`config.mk`:
```
export PLATFORM = asap7
export DESIGN_NAME = tmds_encoder
export DESIGN_NICKNAME = d
export VERILOG_FILES = /design/src/rtl/tmds_encoder.sv
export SDC_FILE = /design/constraint.sdc
export NUM_CORES = 1
export LEC_CHECK = 0
export ABC_CLOCK_PERIOD_IN_PS = 1115
export BUFFER_PORTS_ARGS = -buffer_cell BUFx4_ASAP7_75t_R
export CORE_ASPECT_RATIO = 1.1
export CORE_UTILIZATION = 60
export CORNER = TC
export DETAILED_ROUTE_END_ITERATION = 6
export GPL_TIMING_DRIVEN = 0
export HOLD_SLACK_MARGIN = 3.0
export PLACE_DENSITY = 0.84
export SYNTH_ARGS = -nofsm -noshare
export SYNTH_HDL_FRONTEND = slang
export SYNTH_SLANG_ARGS = --single-unit
```
`constraint.sdc`:
```
# times in ps, capacitances in fF
create_clock -name clk_pix -period 1115 [get_ports clk_pix]
set_clock_uncertainty 15 [all_clocks]
set_input_delay 55.75 -clock clk_pix [delete_from_list [all_inputs] [get_ports clk_pix]]
set_output_delay 55.75 -clock clk_pix [all_outputs]
set_load 0.5 [all_outputs]
```
`src/rtl/tmds_encoder.sv`:
```
// DVI 1.0 TMDS 8b/10b encoder for one channel: stage 1 minimises transitions (q_m),
// stage 2 DC-balances against the running disparity and emits the 10-bit symbol.
module tmds_encoder #(
  parameter logic [9:0] RST_TOKEN = 10'b1101010100,
  parameter int         DISPW     = 6
) (
  input  logic                    clk_pix,
  input  logic                    rst_pix_n,
  input  logic                    de,
  input  logic [7:0]              din,
  input  logic [1:0]              ctrl,
  output logic [9:0]              tout,
  output logic signed [DISPW-1:0] disparity
);

  // Streaming pipeline with no handshake: one input is accepted and one symbol is
  // emitted on every clock, with a fixed two-cycle latency from de/din/ctrl to tout.

  localparam logic signed [DISPW-1:0] ZERO  = '0;
  localparam logic signed [DISPW-1:0] TWO   = DISPW'(2);
  localparam logic signed [DISPW-1:0] EIGHT = DISPW'(8);

  function automatic logic [3:0] ones8(input logic [7:0] v);
    logic [3:0] n;
    n = '0;
    for (int i = 0; i < 8; i++) n = n + {3'b000, v[i]};
    return n;
  endfunction

  function automatic logic [8:0] min_trans(input logic [7:0] d);
    logic [8:0] q;
    logic [3:0] n;
    logic       use_xnor;
    n        = ones8(d);
    use_xnor = (n > 4'd4) || ((n == 4'd4) && !d[0]);
    q        = '0;
    q[0]     = d[0];
    for (int i = 1; i < 8; i++)
      q[i] = use_xnor ? ~(q[i-1] ^ d[i]) : (q[i-1] ^ d[i]);
    q[8] = ~use_xnor;
    return q;
  endfunction

  logic [8:0]              qm;
  logic                    de_q;
  logic [1:0]              ctrl_q;
  logic signed [DISPW-1:0] cnt;

  logic [9:0]              tout_next;
  logic signed [DISPW-1:0] cnt_next;
  logic [3:0]              n1;
  logic signed [DISPW-1:0] n1_s;
  logic signed [DISPW-1:0] diff;
  logic                    qm8;

  always_comb begin
    tout_next = RST_TOKEN;
    cnt_next  = cnt;
    n1        = ones8(qm[7:0]);
    n1_s      = DISPW'(n1);
    diff      = n1_s + n1_s - EIGHT;  // n1 - n0
    qm8       = qm[8];
    if (!de_q) begin
      case (ctrl_q)
        2'b00:   tout_next = 10'b1101010100;
        2'b01:   tout_next = 10'b0010101011;
        2'b10:   tout_next = 10'b0101010100;
        default: tout_next = 10'b1010101011;
      endcase
      cnt_next = ZERO;
    end else if ((cnt == ZERO) || (n1 == 4'd4)) begin
      tout_next = {~qm8, qm8, qm8 ? qm[7:0] : ~qm[7:0]};
      cnt_next  = qm8 ? (cnt + diff) : (cnt - diff);
    end else if (((cnt > ZERO) && (n1 > 4'd4)) || ((cnt < ZERO) && (n1 < 4'd4))) begin
      tout_next = {1'b1, qm8, ~qm[7:0]};
      cnt_next  = cnt - diff + (qm8 ? TWO : ZERO);
    end else begin
      tout_next = {1'b0, qm8, qm[7:0]};
      cnt_next  = cnt + diff - (qm8 ? ZERO : TWO);
    end
  end

  always_ff @(posedge clk_pix) begin
    if (!rst_pix_n) begin
      qm     <= '0;
      de_q   <= 1'b0;
      ctrl_q <= 2'b00;
      tout   <= RST_TOKEN;
      cnt    <= ZERO;
    end else begin
      qm     <= min_trans(din);
      de_q   <= de;
      ctrl_q <= ctrl;
      tout   <= tout_next;
      cnt    <= cnt_next;
    end
  end

  assign disparity = cnt;

endmodule

```
==> impl_metrics.toml, run 1 <==
[sta]
finalHoldViolCount = 0
fin_tns_setup_ps = 0
rsz0062_at_grt = "false"
setup-violations-final = 0
min_period_over_period_pct = 64.18
slew_violations = 0
worst_pin_slew_ps = 115.5
fin_crit_ps = 715.6
relSlewSlack_pct = 63.91
fmax_mhz = 1398

[synthesis]
synth_seq_area_share_pct = 26.42
syn-num-nets = 253
syn_area_sq_um = 29.80
avgSynthCellArea_sq_um = 0.1285
synthFlopType = "DFFHQNx1"
synth_common_cells = "INVx1, DFFHQNx1, AND2x2"
synthTopCellsByArea = "DFFHQNx1, XNOR2x2, AND2x2"
yosys_warnings = 1
ys_seq_elements = 27
synth.most_common_cell = "INVx1"
netlist_instances = 232
yosysUniqueCellTypes = 35
yosysTopAreaCellShare_pct = 26.42
synth_top_cell_by_area = "DFFHQNx1"
async_reset_ff_share_pct = 0

[route]
drt_iter0_drc = 23
dr_wl_m3_um = 214
routed_wl_um = 417
drc = 0
vias = 1838
wl_m4_um = 33
wire_per_inst_um = 1.303
m2_length_um = 156
ant_nets = 0
via_per_inst = 5.744
firstDrtPassIters = 2

[global_route]
overflow = 0
grt_pass1_wl_um = 711
grt_max_degree = 18
grt_usage_pct = 6.652
grt_pass1_vias = 1722

[layout]
area_delta_synth_final_pct = 16.39
drive_gt1_share_pct = 48.12
fillers = 253
seq_area_sq_um = 7.873
antennaDiodeCount = 0
final_nets = 288
multi_input_area_sq_um = 19.23

[cts]
cts_sinks = 27
clk_latency_ps = 53
clk_path_buf_depth = 2
numCtsBuffers = 3
htree_levels = 1
clk_pin_slew_ps = 50
cts_tree = "done"
cts_root_buf = "BUFx2"

[die]
io_pins = 29
num_rows = 27
design.core.area_sq_um = 48.42
die_h_um = 9.391
die_x_um = 8.719
dieArea_sq_um = 81.88
start_util_pct = 61.55

[worst_setup_path]
required_ps = 1143
cp-start-kind = "register"
reg2reg_slack_ps = 399
r2r_cells = 17
critPathMaxFanout = 7
r2r-end = "disparity[5]"
endpoint_kind = "register"
cp.arrival_ps = 743
rr_startpoint = "qm[1]"
critical_path_class = "register to register"

[placement]
gp_congestion = 0.5230
dpl.hpwl_um = 369.9
port_buffers = 27

[hold_path]
min_from = "din[0]"
worstHoldPathCells = 2
hold_end = "qm[0]"
hold_path.class = "primary input to register"

[flow_run]
drv_cap = 0

[outcome]
status = "complete, no violations"
## through the flow
| step | instances | area, sq um | hold slack, ps | setup WS [ps] | util (%) |
|---|---|---|---|---|---|
| floorplan | 232 | 29.80 | 46.80 | 458.0 | - |
| global placement | 313 | 34.13 | 60.08 | 420.5 | 70.49 |
| detailed placement | 313 | 34.13 | 60.77 | 403.2 | 70.49 |
| CTS | 317 | 34.47 | 4.673 | 397.3 | 71.18 |
| global route | 320 | 34.69 | 5.261 | 374.5 | 71.64 |
| finish | 320 | 34.69 | 7.943 | 399.4 | 71.64 |
## worst max-delay path, cell delays in order, from the launching register on
cell and delay (ps):
DFFHQNx1 74, FAx1 59, FAx1 82, INVx1 19, FAx1 75, BUFx3 31, OR3x1 36, AND3x1 22
OR2x2 26, FAx1 26, INVx1 27, FAx1 31, XNOR2x2 45, AND2x2 26, OR4x1 39, XOR2x2 29
AOI211x1 14, OA21x2 25
## placed cells by master (no fill, tap or decap), types with 8 or more instances in the layout
| cell type | Yosys | final |
|---|---|---|
| AND2x2 | 22 | 22 |
| BUFx2 | 4 | 10 |
| BUFx4 | 0 | 27 |
| DFFHQNx1 | 27 | 27 |
| FAx1 | 8 | 8 |
| INVx1 | 38 | 38 |
| NOR2x1 | 8 | 8 |
| OA21x2 | 13 | 13 |
| OAI21x1 | 8 | 8 |
| OR3x1 | 14 | 14 |
| XNOR2x2 | 21 | 21 |
| XOR2x2 | 11 | 11 |
## final cells by class
class	instances	share of cell area (%)
plain buffers	10	2.858
clock buffers	3	0.6305
clock inverters	1	0.3363
inverters	38	4.792
multi-input cells	156	55.44
flip-flops and latches	27	22.70
well taps	54	4.540
tie cells	1	0.1261
repair buffers	30	8.575
## registers in the layout, indices dropped and copies added (netlist names)
signal	flops
tout	10
ctrl_q	2
disparity	5
de_q	1
qm	9
## cells by family (layout without fill, tap and decap cells)
kind of cell    count (synthesis)  after routing  share of synthesized area [%]
simple gates                   65             65                          20.35
buf+inv                        48             82                          8.904
compound gates                 46             46                          18.84
xor+xnor                       35             35                          18.98
flops                          27             27                          26.42
fa+ha+maj                      10             10                          6.360
other cells                     1              1                         0.1468
## per-layer routing
metal	up-vias	share of wire, %	GRT usage (%)
M3	75	51	14.54
M1	794	-	-
M7	-	0	0
M5	0	3.1	2.258
M4	14	7.9	2.299
M6	0	0	0
M2	955	37	13.05
## timing repair
action	in CTS	in global routing
endpoints found under the hold margin	0	3
hold buffers	0	3
gates resized for setup	0	0
setup buffers	0	0
## worst max path at each step
| stage | depth (start not counted) | slack (ps) | start | to |
|---|---|---|---|---|
| 2_1_floorplan | 17 | 458 | qm[1] | disparity[5] |
| 3_3_place_gp | 17 | 420 | qm[1] | disparity[5] |
| 3_5_place_dp | 17 | 403 | qm[1] | disparity[5] |
| 4_1_cts | 17 | 397 | qm[1] | disparity[5] |
| 5_1_grt | 17 | 374 | qm[1] | disparity[5] |
| 6_report | 17 | 399 | qm[1] | disparity[5] |
Power of run 1 is not shown: default switching activity piles up to over one toggle a cycle in this logic, so the estimate is an artifact.
==> run 2: changes to the inputs <==
Settings changed: ABC_CLOCK_PERIOD_IN_PS 1115 to 595, CORE_UTILIZATION 60 to 53, PLACE_DENSITY 0.84 to 0.78.
Clock period 1115 ps to 595 ps, I/O delays scaled along.
==> run 2 against run 1 <==
Net effect:
- the run now ends with negative setup slack unresolved
- core utilization down 2.3 points
- wire length grew 14%
- fmax is 11% higher
- final area rose by 7.0%
- hold slack about the same
- die area is 10% higher
- critical path type unchanged
- highest routed layer unchanged
==> impl_metrics.toml, run 2 (synthesis gave the netlist of run 1 again) <==
[placement]
dpl.hpwl_um = 369.4
placed_cell_area_sq_um = 34.25
gp_congestion = 0.5815
dp.cells = 315
port_buffers = 27

[sta]
setup-violations-final = 3
worst_pin_slew_ps = 65.83
slew_violations = 0
fmax_mhz = 1548
relSlewSlack_pct = 79.43
finalHoldViolCount = 0
min_period_over_period_pct = 108.6
rsz0062_at_grt = "true"
fin_crit_ps = 645.9
fin_tns_setup_ps = -119.1
setup_slack_ps = -50.89

[layout]
fin_cells = 349
top_register = "tout"
antennaDiodeCount = 0
drive_gt1_share_pct = 52.56
fin_area_sq_um = 37.11
area_delta_synth_final_pct = 24.51
fillers = 269
layout_common_cells = "INVx1, DFFHQNx1, BUFx4"
final_nets = 315
final_util_pct = 69.38
largest_reg_flops = 10
mostFrequentLayoutCell = "INVx1"

[worst_setup_path]
cp.arrival_ps = 674
crit_path_cell_trace = "FAx1 -> FAx1 -> INVx1 -> FAx1 -> BUFx3 -> OR3x1 -> AND3x1 -> OR2x2 -> FAx1 -> INVx1 -> FAx1 -> XNOR2x2 -> AND2x4 -> OR4x1 -> XOR2x2 -> AOI211x1 -> OA21x2"
cp-start-kind = "register"
slowest_stage = "DFFHQNx1"
required_ps = 623
cp_common_cell = "FAx1"
cpPeakStageDelay_ps = 71
critical_path_class = "register to register"
r2r_cells = 17
critPathMaxFanout = 6
endpoint_kind = "register"

[outcome]
violations = "negative setup slack"
status = "finished, violations left"

[route]
firstDrtPassIters = 4
vias = 1982
wire_per_inst_um = 1.358
routed_wl_um = 474
ant_nets = 0
via_per_inst = 5.679
drt_iter0_drc = 40
drc = 0

[global_route]
grt_usage_pct = 6.639
grt_max_degree = 18
overflow = 0
grt_pass1_wl_um = 805
grt_pass1_vias = 1917

[cts]
clk_latency_ps = 54
clk_pin_slew_ps = 51
cts_sinks = 27
clk_path_buf_depth = 2
numCtsBuffers = 3
cts_root_buf = "BUFx2"
cts_tree = "done"
htree_levels = 1

[die]
dieArea_sq_um = 90.25
num_rows = 28
die_h_um = 9.864
die_x_um = 9.149
start_util_pct = 55.73
io_pins = 29
design.core.area_sq_um = 53.48

[flow_run]
drv_cap = 0

[hold_path]
worstHoldPathCells = 3
hold_path.class = "primary input to register"
run 2: final timing paths:
kind          start  slack (ps)           end
max           qm[3]         -51  disparity[5]
min          din[4]           8         qm[4]
max reg2reg   qm[3]         -51  disparity[5]
min reg2reg   qm[6]          63       tout[6]
run 2: worst max-delay path, delay by kind of cell, from the launching register on:
kind,cells,cell delay (ps)
fa+ha+maj,5,223
compound gates,2,38
flops,1,71
buf+inv,3,75
xor+xnor,2,75
simple gates,5,137
run 2: cell type report:
| class | count | area [sq um] | share of cell area [%] |
|---|---|---|---|
| multi-input combinational | 157 | 19.49 | 52.53 |
| sequential | 27 | 7.873 | 21.22 |
| timing repair buffer | 57 | 5.220 | 14.07 |
| inverter | 38 | 1.662 | 4.479 |
| tap | 56 | 1.633 | 4.401 |
| buffer | 9 | 0.8456 | 2.279 |
| clock buffer | 3 | 0.2187 | 0.5894 |
| clock inverter | 1 | 0.1166 | 0.3143 |
| tie | 1 | 0.04374 | 0.1179 |
run 2: through the flow:
stage,hold slack [ps],setup WS [ps]
4_1_cts,4.894,-50.10
2_1_floorplan,20.80,-60.27
3_5_place_dp,45.38,-106.6
5_1_grt,5.175,-79.65
6_report,7.968,-50.89
3_3_place_gp,45.27,-92.86
run 2: metal layers:
| layer | wire length (um) | GRT usage, % | vias to the layer above |
|---|---|---|---|
| M7 | 0 | 0 | - |
| M5 | 13 | 1.878 | 0 |
| M3 | 258 | 15.01 | 74 |
| M4 | 26 | 1.148 | 15 |
| M1 | - | - | 849 |
| M6 | 0 | 0 | 0 |
| M2 | 175 | 13.79 | 1044 |
run 2: what timing repair did:
| item | in CTS | in global routing |
|---|---|---|
| cloned | 1 | 0 |
| hold buffers | 11 | 0 |
| endpoints found under the hold margin | 5 | 0 |
| resized for setup | 0 | 1 |
| pin swaps | 4 | 9 |
| setup endpoints to repair | 14 | 12 |
| setup buffers | 9 | 10 |
Power of run 2 is left out for the same reason.
==> run 3: changes to the inputs <==
Settings changed: CORE_ASPECT_RATIO 1.1 to 0.7.
==> run 3 against run 2 <==
Net effect:
- sequential cell count did not move
- wire length grew 9.3%
- critical path depth fell by 1
- sequential share of layout area shrank 0.26 points
- the run still ends with negative setup slack unresolved
- register-to-register slack improved by 4 ps
- final area up 1.2%
- non-clock buffer count up 4
- critical endpoint unchanged
- die area rose by 0.49%
- fmax is 0.60% higher
==> impl_metrics.toml, run 3 (synthesis gave the netlist of run 1 again) <==
[sta]
fin_crit_ps = 642.0
worst_pin_slew_ps = 62.50
fmax_mhz = 1558
rsz0062_at_grt = "true"
slew_violations = 0
min_period_over_period_pct = 107.9
setup_slack_ps = -47.03
setup-violations-final = 7
finalHoldViolCount = 0
relSlewSlack_pct = 80.47

[cts]
clk_path_buf_depth = 2
numCtsBuffers = 3
htree_levels = 1
cts_tree = "done"
clk_pin_slew_ps = 50
cts_root_buf = "BUFx2"
clk_latency_ps = 55
cts_sinks = 27

[global_route]
overflow = 0
grt_pass1_wl_um = 878
grt_pass1_vias = 1955
grt_max_degree = 17
grt_usage_pct = 7.554

[outcome]
violations = "negative setup slack"
status = "finished, violations left"

[route]
wire_per_inst_um = 1.519
ant_nets = 0
vias = 2067
drc = 0
drt_iter0_drc = 42
firstDrtPassIters = 2
via_per_inst = 6.062
routed_wl_um = 518

[die]
dieArea_sq_um = 90.69
io_pins = 29
design.core.area_sq_um = 52.93
die_h_um = 8.273
num_rows = 22
die_x_um = 10.96
start_util_pct = 56.31

[layout]
top_register = "tout"
area_delta_synth_final_pct = 26.03
largest_reg_flops = 10
mostFrequentLayoutCell = "INVx1"
fillers = 274
antennaDiodeCount = 0
fin_area_sq_um = 37.56
layout_common_cells = "INVx1, DFFHQNx1, BUFx4"
final_nets = 319
drive_gt1_share_pct = 53.54

[worst_setup_path]
crit_path_cell_trace = "FAx1 -> FAx1 -> INVx1 -> FAx1 -> BUFx3 -> BUFx6f -> OR2x2 -> OA211x2 -> OR3x1 -> FAx1 -> XNOR2x2 -> AND2x4 -> OR4x1 -> XOR2x2 -> AOI211x1 -> OA21x2"
cp-start-kind = "register"
critical_path_class = "register to register"
cpPeakStageDelay_ps = 71
path_delay_family = "adder cells"
required_ps = 626
cp.arrival_ps = 673
cp_num_buf_inv = 3
cp_common_cell = "FAx1"
critPathMaxFanout = 4
slowest_stage = "DFFHQNx1"
endpoint_kind = "register"

[flow_run]
drv_cap = 0

[placement]
gp_congestion = 0.5433
port_buffers = 27
placed_cell_area_sq_um = 33.90
dpl.hpwl_um = 393.7

[hold_path]
hold_path.class = "primary input to register"
[run 3: cell count changes in the layout (fill, tap and decap cells not counted), sizes merged]
cell	before	now
INV	39	38
BUF	69	74
[run 3: final cells by class]
cell class	instances	area (sq um)	share of cell area (%)
sequential	27	7.873	20.96
multi-input combinational	157	19.49	51.90
inverter	38	1.677	4.464
tie	1	0.04374	0.1165
tap	44	1.283	3.416
clock buffer	4	0.6561	1.747
buffer	9	0.8456	2.252
timing repair buffer	61	5.686	15.14
[run 3: worst paths after layout]
check | start | to | slack [ps] | depth (start not counted)
worst min register to register | qm[4] | tout[4] | 55 | 2
worst max-delay path | qm[0] | disparity[5] | -47 | 16
worst max register to register | qm[0] | disparity[5] | -47 | 16
worst min-delay path | rst_pix_n | tout[9] | 5 | 4
[run 3: worst min-delay path: cells and delay by family]
| kind | cells | cell delay, ps |
|---|---|---|
| buf+inv | 3 | 44 |
| compound gates | 1 | 24 |
[run 3: what timing repair did]
action | 4_1_cts | 5_1_grt
gates cloned | 1 | 0
gates resized for setup | 0 | 2
hold buffers | 11 | 0
hold endpoints to repair | 5 | 0
pin swaps | 12 | 14
setup endpoints to repair | 14 | 14
setup buffers | 11 | 12
[run 3: metal layers]
metal,vias up,global-route usage (%),routed length [um]
M1,858,-,-
M2,1093,17.84,216
M3,101,14.41,241
M4,15,2.337,46
M5,0,2.145,13
M6,0,0,0
M7,-,0,0
[run 3: per-stage QoR]
step	hold slack [ps]	setup WS [ps]	utilization [%]	setup TNS (ps)	std cells
global placement	45.30	-102.8	64.05	-935.2	303
floorplan	20.80	-60.27	-	-341.3	232
finish	4.949	-47.03	70.96	-135.2	341
global route	3.462	-75.14	70.96	-423.8	341
CTS	5.950	-52.96	69.06	-150.7	330
detailed placement	45.42	-108.7	64.05	-1038	303
Power of run 3 is left out for the same reason.
